===== src/rtl/pipeline_ctrl.sv =====
// Central stall/flush controller: merges per-stage stall requests into a monotonic
// stall bus, accepts EX redirects, and drains a wrong-path fetch after a redirect.
module pipeline_ctrl #(
    parameter int unsigned COUNT_W = 32
) (
    input  logic               clk,
    input  logic               rst,
    input  logic               stallreq_if,
    input  logic               stallreq_id,
    input  logic               stallreq_ex,
    input  logic               stallreq_mem,
    input  logic               branch_flag,
    input  logic [31:0]        branch_target,
    output logic [6:0]         stall,
    output logic               flush,
    output logic               new_pc_valid,
    output logic [31:0]        new_pc,
    output logic               drop_fetch,
    output logic [COUNT_W-1:0] stall_cycles,
    output logic [COUNT_W-1:0] flush_count
);

    localparam int unsigned STALL_W = 7;
    localparam int unsigned ADDR_W  = 32;

    localparam logic [STALL_W-1:0] STALL_MEM  = 7'b0111111;
    localparam logic [STALL_W-1:0] STALL_EX   = 7'b0011111;
    localparam logic [STALL_W-1:0] STALL_ID   = 7'b0001111;
    localparam logic [STALL_W-1:0] STALL_IF   = 7'b0000111;
    localparam logic [STALL_W-1:0] STALL_NONE = 7'b0000000;

    typedef enum logic {
        RUN   = 1'b0,
        DRAIN = 1'b1
    } state_t;

    state_t state;
    state_t state_next;
    logic   accept;

    // Priority encode the requests; deeper stages freeze everything upstream.
    always_comb begin
        stall = STALL_NONE;
        if (rst) begin
            stall = STALL_NONE;
        end else if (stallreq_mem) begin
            stall = STALL_MEM;
        end else if (stallreq_ex) begin
            stall = STALL_EX;
        end else if (stallreq_id) begin
            stall = STALL_ID;
        end else if (stallreq_if) begin
            stall = STALL_IF;
        end
    end

    // EX holds branch_flag while EX/MEM is frozen, so accept exactly once when it frees.
    assign accept = branch_flag && !stall[4] && !rst;

    always_ff @(posedge clk) begin
        if (rst) begin
            state <= RUN;
        end else begin
            state <= state_next;
        end
    end

    always_comb begin
        state_next   = state;
        flush        = 1'b0;
        new_pc_valid = 1'b0;
        new_pc       = ADDR_W'(0);
        drop_fetch   = 1'b0;

        if (accept) begin
            flush        = 1'b1;
            new_pc_valid = 1'b1;
            new_pc       = branch_target;
        end

        unique case (state)
            RUN: begin
                // A redirect racing an in-flight fetch leaves a stale response to discard.
                if (accept && stallreq_if) begin
                    state_next = DRAIN;
                end
            end
            DRAIN: begin
                drop_fetch = !rst;
                if (!stallreq_if) begin
                    state_next = RUN;
                end
            end
            default: begin
                state_next = RUN;
            end
        endcase
    end

    // Free-running performance counters; wrap naturally on overflow.
    always_ff @(posedge clk) begin
        if (rst) begin
            stall_cycles <= COUNT_W'(0);
            flush_count  <= COUNT_W'(0);
        end else begin
            if (stall != STALL_NONE) begin
                stall_cycles <= stall_cycles + COUNT_W'(1);
            end
            if (accept) begin
                flush_count <= flush_count + COUNT_W'(1);
            end
        end
    end

endmodule


===== config.mk =====
export PLATFORM = ihp-sg13g2
export DESIGN_NAME = pipeline_ctrl
export DESIGN_NICKNAME = d
export VERILOG_FILES = /design/src/rtl/pipeline_ctrl.sv
export SDC_FILE = /design/constraint.sdc
export NUM_CORES = 1
export LEC_CHECK = 0
export BUFFER_PORTS_ARGS = -buffer_cell sg13g2_buf_1
export CAP_MARGIN = 10
export CORE_AREA = 18 18 173 176
export DETAILED_ROUTE_END_ITERATION = 12
export DIE_AREA = 0 0 191 194
export HOLD_SLACK_MARGIN = 0.1
export PLACE_DENSITY = 0.59
export SKIP_LAST_GASP = 1
export SLEW_MARGIN = 20
export SYNTH_ARGS = -nofsm -noshare
export SYNTH_HDL_FRONTEND = slang
export SYNTH_SLANG_ARGS = --single-unit

===== constraint.sdc =====
create_clock -name clk -period 1.8 [get_ports clk]
set_input_delay 0 -clock clk [delete_from_list [all_inputs] [get_ports clk]]
set_output_delay 0 -clock clk [all_outputs]
set_load 0.01 [all_outputs]

Word-level counts from Yosys, hierarchy flattened
Index checks and enable logic that the tools add are counted.
{"block": "op_classes", "mux": 11, "n_reduce_logical": 6, "add_sub_neg": 2, "bitwise_logic": 1}
{"op": "$add A32 B1 Y32 const B", "count": 2}
{"op": "$mux W32", "count": 1}
{"op": "$mux W6", "count": 2}
{"op": "$reduce_bool A7 Y1", "count": 1}
{"op": "$mux W5", "count": 1}
{"op": "$mux W1", "count": 4}
{"op": "$mux W4", "count": 1}
{"op": "$logic_and A1 B1 Y1", "count": 3}
{"op": "$mux W3", "count": 1}
{"op": "$logic_not A1 Y1", "count": 2}
{"op": "$pmux W1 S2", "count": 1}
{"op": "$not A1 Y1", "count": 1}
{"block": "totals", "in_bits": 39, "word_cells": 23, "ff_bits": 65, "output_inout_bits": 106}

Logic depth before layout (Yosys ltp)
Gate-level depths: netlist of the first run.
{"block": "depth", "depth_word": 11, "mapped_depth": 7, "mapped_depth_nobuf": 5}

Least setup slack after synthesis of the first run
Ideal clock, no wire load.
{"block": "synth_timing", "kind": "reg-to-reg", "from": "reg flush_count[14]", "to": "reg flush_count[31]", "path_slack_ns": 0.295, "synth_period_minus_slack_ns": 1.505, "setup_time_ns": 0.122, "stages_incl_launch_ff": 6, "arrival_ns": 1.383, "required_ns": 1.678, "path_buffers": 0, "path_cell_list": "dfrbpq_1 > nand4_1 > nor4_2 > nand4_1 > nor3_1 > mux2_1"}
{"block": "synth_via", "elab_chain_cells": 1}
{"item": "start: declaration", "line_no": "20", "source": "output logic [COUNT_W-1:0] flush_count"}
{"item": "start signal: assignment", "line_no": "110", "source": "flush_count <= flush_count + COUNT_W'(1);"}
{"item": "$add A32 B1 Y32", "line_no": "110"}
Every way passes these cells.
A chain may end at the register's enable or synchronous reset.

Worst setup path after layout of the first run
{"block": "layout_timing", "from": "in rst", "to": "out stall[2]"}
{"block": "layout_via", "elab_chain_cells": 1}
{"item": "start: declaration", "line_no": "7", "source": "input logic rst,"}
{"item": "$mux W6", "line_no": "44", "source": "if (rst) begin"}
{"item": "end: declaration", "line_no": "14", "source": "output logic [6:0] stall,"}
Every way passes these cells.

==> impl_metrics.ini, run 1 <==
[synthesis]
synthFlopType = dfrbpq_1
synth_warnings = 1
syn-mean-instance-area_sq_um = 16.4
synth_comb_area_leader = simple AND/OR/NAND/NOR gates
yosysTopAreaCell = dfrbpq_1
synth_cell_types = 27
ys_ff_latch = 65
synth_top_cell_area_share_pct = 50.4
postSynthCellCount = 385
synth_compound_area_share_pct = 1.92
synth.area.mux_share_pct = 0.574
synth_common_cells = dfrbpq_1, nor2_1, and2_1
synth_area_sq_um = 6320
yosys.area_share.simple_pct = 31.1
synth.most_common_cell = dfrbpq_1
synth-seq-area-share_pct = 50.4
synth_xor_area_share_pct = 11.9
synth_area_leaders = dfrbpq_1, nor2_1, xnor2_1

[sta]
layout_min_cycle_time_ns = 1.55
fin_skew_ns = 0.00709
slew_violations = 0
hold_violations = 0
max_slew_margin_pct = 85.5
min_period_over_period_pct = 86.1
drv_fanout = 1
clock.fmax_mhz = 645
fin_setup_tns_ns = 0
tightest_slew_ns = 0.365
setup_viol = 0
rsz0062_at_grt = no
layout_setup_ws_ns = 0.250

[worst_setup_path]
cp.required_ns = 1.80
worst_path_max_delay_cell = dlygate4sd3_1
critical_path_class = in -> out
cp.arrival_ns = 1.55
reg2reg_depth = 5
crit_chain = dlygate4sd3_1 -> buf_1 -> buf_1 -> buf_1 -> buf_1 -> buf_1 -> buf_1 -> nor2_1 -> buf_1
crit_buf_inv = 8
crit_fanout = 8
critical_path_depth = 9
cpMostUsedCell = buf_1
max_stage_delay_ns = 0.34
crit_path_end_kind = primary output
worst_setup_path_start_kind = input pin
critPathTopFamily = buffers and inverters

[global_route]
overflow = 0
grt_use_metal4_pct = 0
metal3_usage_pct = 8.71
grt_max_degree = 17
use_metal2_pct = 14.8
busiest_layer = Metal2
grt.total_usage_pct = 5.69
grt_antenna_before_repair = 0
grt_pass1_wl_um = 23300
grt_pass1_vias = 3337

[placed_design]
hpwl_um = 12500
dp_slack_ns = 0.278
gp_congestion = 0.525
place_area_sq_um = 7850
dp.cells = 595
port_buffers = 143

[cells_and_area]
final_cells = 633
num_antenna_cells = 0
fin_nets = 659
drive_gt1_share_pct = 3.00
final_area_sq_um = 8780
area.growth.synth_to_final_pct = 38.8

[run_status]
violations = max-fanout violations
outcome = finished, violations left

[clock_tree]
ctsHoldBuffers = 6
cts_max_level = 4
clk_path_buf_depth = 2
cts_tree = built
cts-resized-gates = 0
cts_setup_buffers = 0
cts_num_sinks = 65
numCtsBuffers = 17
clk_latency_ns = 0.30
cts-root-buf = buf_8

[floorplanning]
die_w_um = 191
die_area_sq_um = 37100
coreArea_sq_um = 24000
nWellTaps = 0
io_pins = 145
initial_core_util_pct = 26.4
die_h_um = 194
rows = 41

[route]
postRouteAntennaNets = 0
dr.pass1.iters = 4
wl_metal2_um = 8790
wl_per_cell_um = 24.0
drt_iter0_markers = 86
vias = 3217
metal3_length_um = 6280
routed_wl_um = 15200
wl_metal4_um = 145
drc = 0
avgViaCountPerCell = 5.08

[job]
maxCapViolations = 0

[pwr]
p_per_area_nw_per_um2 = 456
ir_drop_uv = 34200
p_leak_nw = 982

[worst_hold_path]
whs_path_depth = 3
hold_class = in -> out
[tightest hold or removal path: stages]
cell and delay (ns):
buf_1 0.05, and2_1 0.06, buf_1 0.08
[cells by family (layout without fill, tap and decap cells)]
group / after synthesis / count (layout)
simple gates: 214 / 214
flops: 65 / 65
xor+xnor: 52 / 52
buf+inv: 37 / 221
compound gates: 13 / 13
other cells: 2 / 66
mux: 2 / 2
[report_power, final]
part           internal, mW  total, mW  switching [mW]
combinational        0.0456      0.115          0.0698
sequential             1.97       1.97         0.00602
clock                  1.35       1.92           0.563
total                  3.36       4.00           0.639
[area by class of cell]
cell class              count  area (sq um)
clock buffers              17           749
repair buffers            175          1320
clock inverters            15          81.6
fillers                  1568         15200
flip-flops and latches     65          3180
tie cells                  66           479
multi-input cells         281          2880
inverters                  14          76.2
[registers in the layout (all words and copies together) (netlist names)]
register / count
stall_cycles: 32
flush_count: 32
state: 1
[through the flow]
| step | power [mW] | utilization [%] | hold slack, ns |
|---|---|---|---|
| global route | 4.13 | 36.6 | 0.202 |
| CTS | 4.04 | 36.6 | 0.188 |
| global placement | 2.09 | 32.8 | 0.196 |
| detailed placement | 2.10 | 32.8 | 0.196 |
| finish | 4.00 | 36.6 | 0.193 |
| floorplan | 2.05 | - | 0.0707 |
[final timing paths]
path	slack, ns	start	to
worst max-delay path	0.25	rst	stall[2]
worst min-delay path	0.19	branch_target[30]	new_pc[30]
worst max register to register	0.28	flush_count[14]$_SDFFE_PP0P_	flush_count[31]$_SDFFE_PP0P_
worst min register to register	0.33	stall_cycles[26]$_SDFFE_PP0P_	stall_cycles[26]$_SDFFE_PP0P_
[cell usage in the layout, fill, tap and decap left out]
master and instances:
dfrbpq_1 65, or3_2 1, and2_1 42, inv_1 29, dlygate4sd3_1 6, mux2_1 2, or4_1 3, tiehi 65
nor2b_1 5, xor2_1 25, and4_1 7, nand3_1 17, buf_8 1, nand3b_1 5, a21o_1 1, nand2b_1 1
nand4_1 23, and3_1 3, buf_16 16, tielo 1, a21oi_1 4, nor4_1 13, nor4_2 1, or2_1 4
xnor2_1 27, buf_1 169, nand2_1 14, nor2_1 63, nor3_1 12, o21ai_1 8
[layer usage]
layer   vias to the layer above  share of wire, %
Metal1                     1765                 -
Metal3                       30                41
Metal2                     1422                58
Metal4                        0              0.95
Metal5                        -                 0
No activity file was read; power rests on OpenSTA's default activity.
==> inputs of run 2 (changes only) <==
CTS_BUF_LIST = sg13g2_buf_4   (was not set)
GPL_TIMING_DRIVEN = 0   (was not set)
clock period = 1.7 ns   (was 1.8 ns; I/O delays follow)
==> run 2 against run 1 <==
  * The flow still finishes with violations (max-fanout violations)
  * Flip-flop and latch count did not move
  * Sequential share of layout area rose by 1.6 points
  * Clock skew barely moved
  * Critical path depth fell by 1
  * Final cell count rose by 2.8%
  * Register-to-register slack got worse by 0.16 ns
  * Critical path type is now reg -> reg
==> impl_metrics.ini, run 2 (synthesis gave the netlist of run 1 again) <==
[run_status]
outcome = finished, violations left
violations = max-fanout violations

[worst_hold_path]
whs_path_depth = 4
hold_class = in -> reg

[floorplanning]
coreArea_sq_um = 24000
nWellTaps = 0
initial_core_util_pct = 26.4
die_w_um = 191
rows = 41
io_pins = 145
die_h_um = 194
die_area_sq_um = 37100

[pwr]
p_leak_nw = 985
ir_drop_uv = 2580
p_per_area_nw_per_um2 = 358

[sta]
min_period_over_period_pct = 93.0
layout_min_cycle_time_ns = 1.58
drv_fanout = 1
rsz0062_at_grt = yes
setup_viol = 0
slew_violations = 0
layout_setup_ws_ns = 0.119
max_slew_margin_pct = 74.9
fin_setup_tns_ns = 0
clock.fmax_mhz = 632
fin_skew_ns = 0.00716
hold_ws_ns = 0.117
tightest_slew_ns = 0.630
hold_violations = 0

[job]
maxCapViolations = 0

[worst_setup_path]
max_stage_delay_ns = 0.24
cp.arrival_ns = 1.76
critPathTopFamily = simple AND/OR/NAND/NOR gates
cpMostUsedCell = nand4_1
cp.required_ns = 1.88
crit_path_end_kind = flip-flop
critical_path_class = reg -> reg
crit_buf_inv = 3
worst_setup_path_start_kind = flip-flop
reg2reg_depth = 8
worst_path_max_delay_cell = dfrbpq_1
crit_chain = nand4_1 -> buf_2 -> nor4_2 -> buf_1 -> nand4_1 -> buf_4 -> nor3_1 -> mux2_1
critical_path_depth = 8
crit_fanout = 8

[cells_and_area]
area.growth.synth_to_final_pct = 32.9
fin_nets = 677
mostFrequentLayoutCells = buf_1, dfrbpq_1, tiehi
top_regs = flush_count: 32 flops, stall_cycles: 32 flops, state: 1 flops
drive_gt1_share_pct = 3.99
final_common_cell = buf_1
num_antenna_cells = 0

[global_route]
grt_pass1_wl_um = 23400
grt_max_degree = 17
grt.total_usage_pct = 5.64
grt_antenna_before_repair = 0
overflow = 0
grt_pass1_vias = 3322

[clock_tree]
cts_tree = built
clk_pin_slew_worst_paths_ns = 0.05
numCtsBuffers = 17
cts-root-buf = buf_4
cts_max_level = 4
clk_latency_ns = 0.29
cts_num_sinks = 65
clk_path_buf_depth = 2

[placed_design]
gp_congestion = 0.525
hpwl_um = 12500
dp_slack_ns = -0.0569
port_buffers = 143

[route]
routed_wl_um = 15400
postRouteAntennaNets = 0
wl_per_cell_um = 23.6
avgViaCountPerCell = 5.07
dr.pass1.iters = 4
drt_iter0_markers = 121
drc = 0
vias = 3300
==> run 2: what timing repair did <==
item / 4_1_cts / 5_1_grt
endpoints found under the setup margin: 8 / 22
setup buffers: 1 / 6
pin swaps: 1 / 4
hold buffers: 3 / 0
gates resized for setup: 1 / 3
hold endpoints to repair: 2 / 0
==> run 2: cell type report <==
type,instances,area (sq um)
plain buffers,23,167
clock buffers,17,247
clock inverters,15,81.6
fillers,1609,15500
inverters,14,76.2
multi-input cells,281,2880
flip-flops and latches,65,3180
tie cells,66,479
repair buffers,170,1290
==> run 2: path summary, 6_finish.rpt <==
check,from,to,slack [ns]
setup / recovery,flush_count[8]$_SDFFE_PP0P_,flush_count[31]$_SDFFE_PP0P_,0.12
hold / removal,rst,flush_count[31]$_SDFFE_PP0P_,0.12
setup reg to reg,flush_count[8]$_SDFFE_PP0P_,flush_count[31]$_SDFFE_PP0P_,0.12
hold reg to reg,state$_SDFF_PP0_,state$_SDFF_PP0_,0.32
==> run 2: stage by stage <==
| stage | power, mW | std cells | util (%) | instance area (sq um) |
|---|---|---|---|---|
| finish | 3.01 | 651 | 35.1 | 8410 |
| global route | 3.13 | 651 | 35.1 | 8410 |
| CTS | 3.04 | 644 | 34.8 | 8340 |
| detailed placement | 2.23 | 608 | 33.2 | 7940 |
| global placement | 2.22 | 592 | 32.7 | 7830 |
| floorplan | 2.17 | 449 | - | 6790 |
==> run 2: power by group <==
group          internal, mW  total [mW]  switching [mW]
registers              2.07        2.08         0.00628
logic                0.0481       0.124          0.0762
clock network         0.390       0.805           0.414
==> run 2: worst register-to-register path: stages (launching register included) <==
cell and delay, ns:
dfrbpq_1 0.24, nand4_1 0.14, buf_2 0.12, nor4_2 0.20, buf_1 0.21, nand4_1 0.14, buf_4 0.12, nor3_1 0.13
mux2_1 0.18
==> run 2: metal layers <==
metal   wire length (um)  GRT usage [%]  up-vias
Metal2              9030           14.9     1476
Metal4                89              0        0
Metal3              6250           8.46       21
Metal5                 0              0        -
Metal1                 -              -     1803
==> inputs of run 3 (changes only) <==
CORE_AREA = 35 35 190 193   (was 18 18 173 176)
DIE_AREA = 0 0 225 228   (was 0 0 191 194)
MAX_ROUTING_LAYER = Metal4   (was not set)
PLACE_DENSITY = 0.6   (was 0.59)
clock period = 1.3 ns   (was 1.7 ns; I/O delays follow)
==> run 3 against run 2 <==
  * The run ends with max-fanout violations, negative setup slack unresolved
  * Via count rose by 2.8%
  * Clock power grew 28%
  * Maximum frequency is 21% higher
  * Sequential power is 31% higher
  * Design area up 5.4%
  * Largest cell class unchanged
  * Largest power group unchanged
==> impl_metrics.ini, run 3 (synthesis gave the netlist of run 1 again) <==
[run_status]
outcome = finished, violations left
violations = max-fanout violations, negative setup slack

[sta]
max_slew_margin_pct = 79.3
clock.fmax_mhz = 764
slew_violations = 0
hold_violations = 0
setup_viol = 2
drv_fanout = 1
min_period_over_period_pct = 101
layout_min_cycle_time_ns = 1.31
layout_setup_ws_ns = -0.00956
rsz0062_at_grt = yes
fin_skew_ns = 0.00560
fin_setup_tns_ns = -0.0135
tightest_slew_ns = 0.520

[clock_tree]
numCtsBuffers = 17
clk_pin_slew_worst_paths_ns = 0.05
cts_max_level = 4
clk_path_buf_depth = 2
clk_latency_ns = 0.29
cts_num_sinks = 65
cts_tree = built
cts-root-buf = buf_4

[floorplanning]
coreArea_sq_um = 24000
initial_core_util_pct = 26.4
die_w_um = 225
nWellTaps = 0
io_pins = 145
rows = 41
die_h_um = 228
die_area_sq_um = 51300

[pwr]
p_per_area_nw_per_um2 = 443
power_mw = 3.93
ir_drop_uv = 4100
p_leak_nw = 970

[worst_setup_path]
cp.arrival_ns = 1.47
crit_buf_inv = 3
critical_path_class = reg -> reg
reg2reg_depth = 8
max_stage_delay_ns = 0.21
cp.required_ns = 1.46
critPathTopFamily = simple AND/OR/NAND/NOR gates
worst_path_max_delay_cell = dfrbpq_2
critical_path_depth = 8
rrSetupSlack_ns = -0.01
cpMostUsedCell = buf_2
crit_fanout = 6
crit_path_end_kind = flip-flop
crit_chain = nand4_1 -> buf_2 -> nor4_2 -> buf_2 -> nand4_1 -> buf_2 -> xor2_1 -> nor2_1
worst_setup_path_start_kind = flip-flop

[cells_and_area]
fin_nets = 702
area.growth.synth_to_final_pct = 40.1
final_common_cell = buf_1
num_antenna_cells = 0
mostFrequentLayoutCells = buf_1, tiehi, nor2_1
final_area_sq_um = 8860
top_regs = flush_count: 32 flops, stall_cycles: 32 flops, state: 1 flops
final_cells = 676
drive_gt1_share_pct = 11.4

[placed_design]
port_buffers = 143
dp.cells = 607
hpwl_um = 14900
gp_congestion = 0.678
place_area_sq_um = 7960

[global_route]
grt.total_usage_pct = 6.49
overflow = 0
grt_pass1_wl_um = 26100
grt_max_degree = 17
grt_antenna_before_repair = 0
grt_pass1_vias = 3421

[route]
drc = 0
postRouteAntennaNets = 0
wl_per_cell_um = 27.2
routed_wl_um = 18400
dr.pass1.iters = 4
drt_iter0_markers = 170
vias = 3392
avgViaCountPerCell = 5.02

[worst_hold_path]
hold_class = in -> reg
whs_path_depth = 5

[job]
maxCapViolations = 0
==> run 3: cell count changes in the layout (fill, tap and decap cells not counted), sizes merged <==
cell,delta
buf,+23
dlygate4sd3,+2
==> run 3: layout make-up <==
type                            count  area, sq um
Buffer                             21          172
Clock buffer                       17          247
Clock inverter                     15         81.6
Fill cell                        1564        15100
Inverter                           14         76.2
Multi-Input combinational cell    281         3020
Sequential cell                    65         3220
Tie cell                           66          479
Timing Repair Buffer              197         1560
==> run 3: metrics by stage <==
step	worst slack [ns]	utilization (%)	hold slack (ns)
3_5_place_dp	-0.450	33.2	0.203
3_3_place_gp	-0.414	32.8	0.199
2_1_floorplan	-0.130	-	0.0707
4_1_cts	-0.0174	36.1	0.105
5_1_grt	-0.104	37.0	0.134
6_report	-0.00956	37.0	0.113
==> run 3: worst paths after layout <==
path                                                     from                            end
worst max-delay path              flush_count[5]$_SDFFE_PP0P_   flush_count[24]$_SDFFE_PP0P_
worst min-delay path                              branch_flag               state$_SDFF_PP0_
worst max register to register    flush_count[5]$_SDFFE_PP0P_   flush_count[24]$_SDFFE_PP0P_
worst min register to register  stall_cycles[11]$_SDFFE_PP0P_  stall_cycles[11]$_SDFFE_PP0P_
==> run 3: repair_timing <==
item / 4_1_cts / 5_1_grt
hold buffers: 5 / 0
endpoints found under the setup margin: 55 / 39
setup buffers: 21 / 12
hold endpoints to repair: 3 / 0
pin swaps: 12 / 20
resized for setup: 23 / 25
==> run 3: worst min-delay path: cells and delay by family <==
kind | cells | cell delay (ns)
AND/OR/NAND/NOR | 3 | 0.19
buffers and inverters | 2 | 0.19
==> run 3: routing by layer <==
layer	wire (um)	vias up	global-route usage, %
Metal3	6790	48	6.53
Metal5	0	-	-
Metal4	343	0	0
Metal1	-	1845	-
Metal2	11300	1499	12.9
==> run 3: report_power, final <==
| part | internal [mW] | switching, mW | total [mW] |
|---|---|---|---|
| Clock | 0.510 | 0.522 | 1.03 |
| Combinational | 0.0670 | 0.104 | 0.171 |
| Sequential | 2.72 | 0.00718 | 2.72 |
| Total | 3.29 | 0.633 | 3.93 |
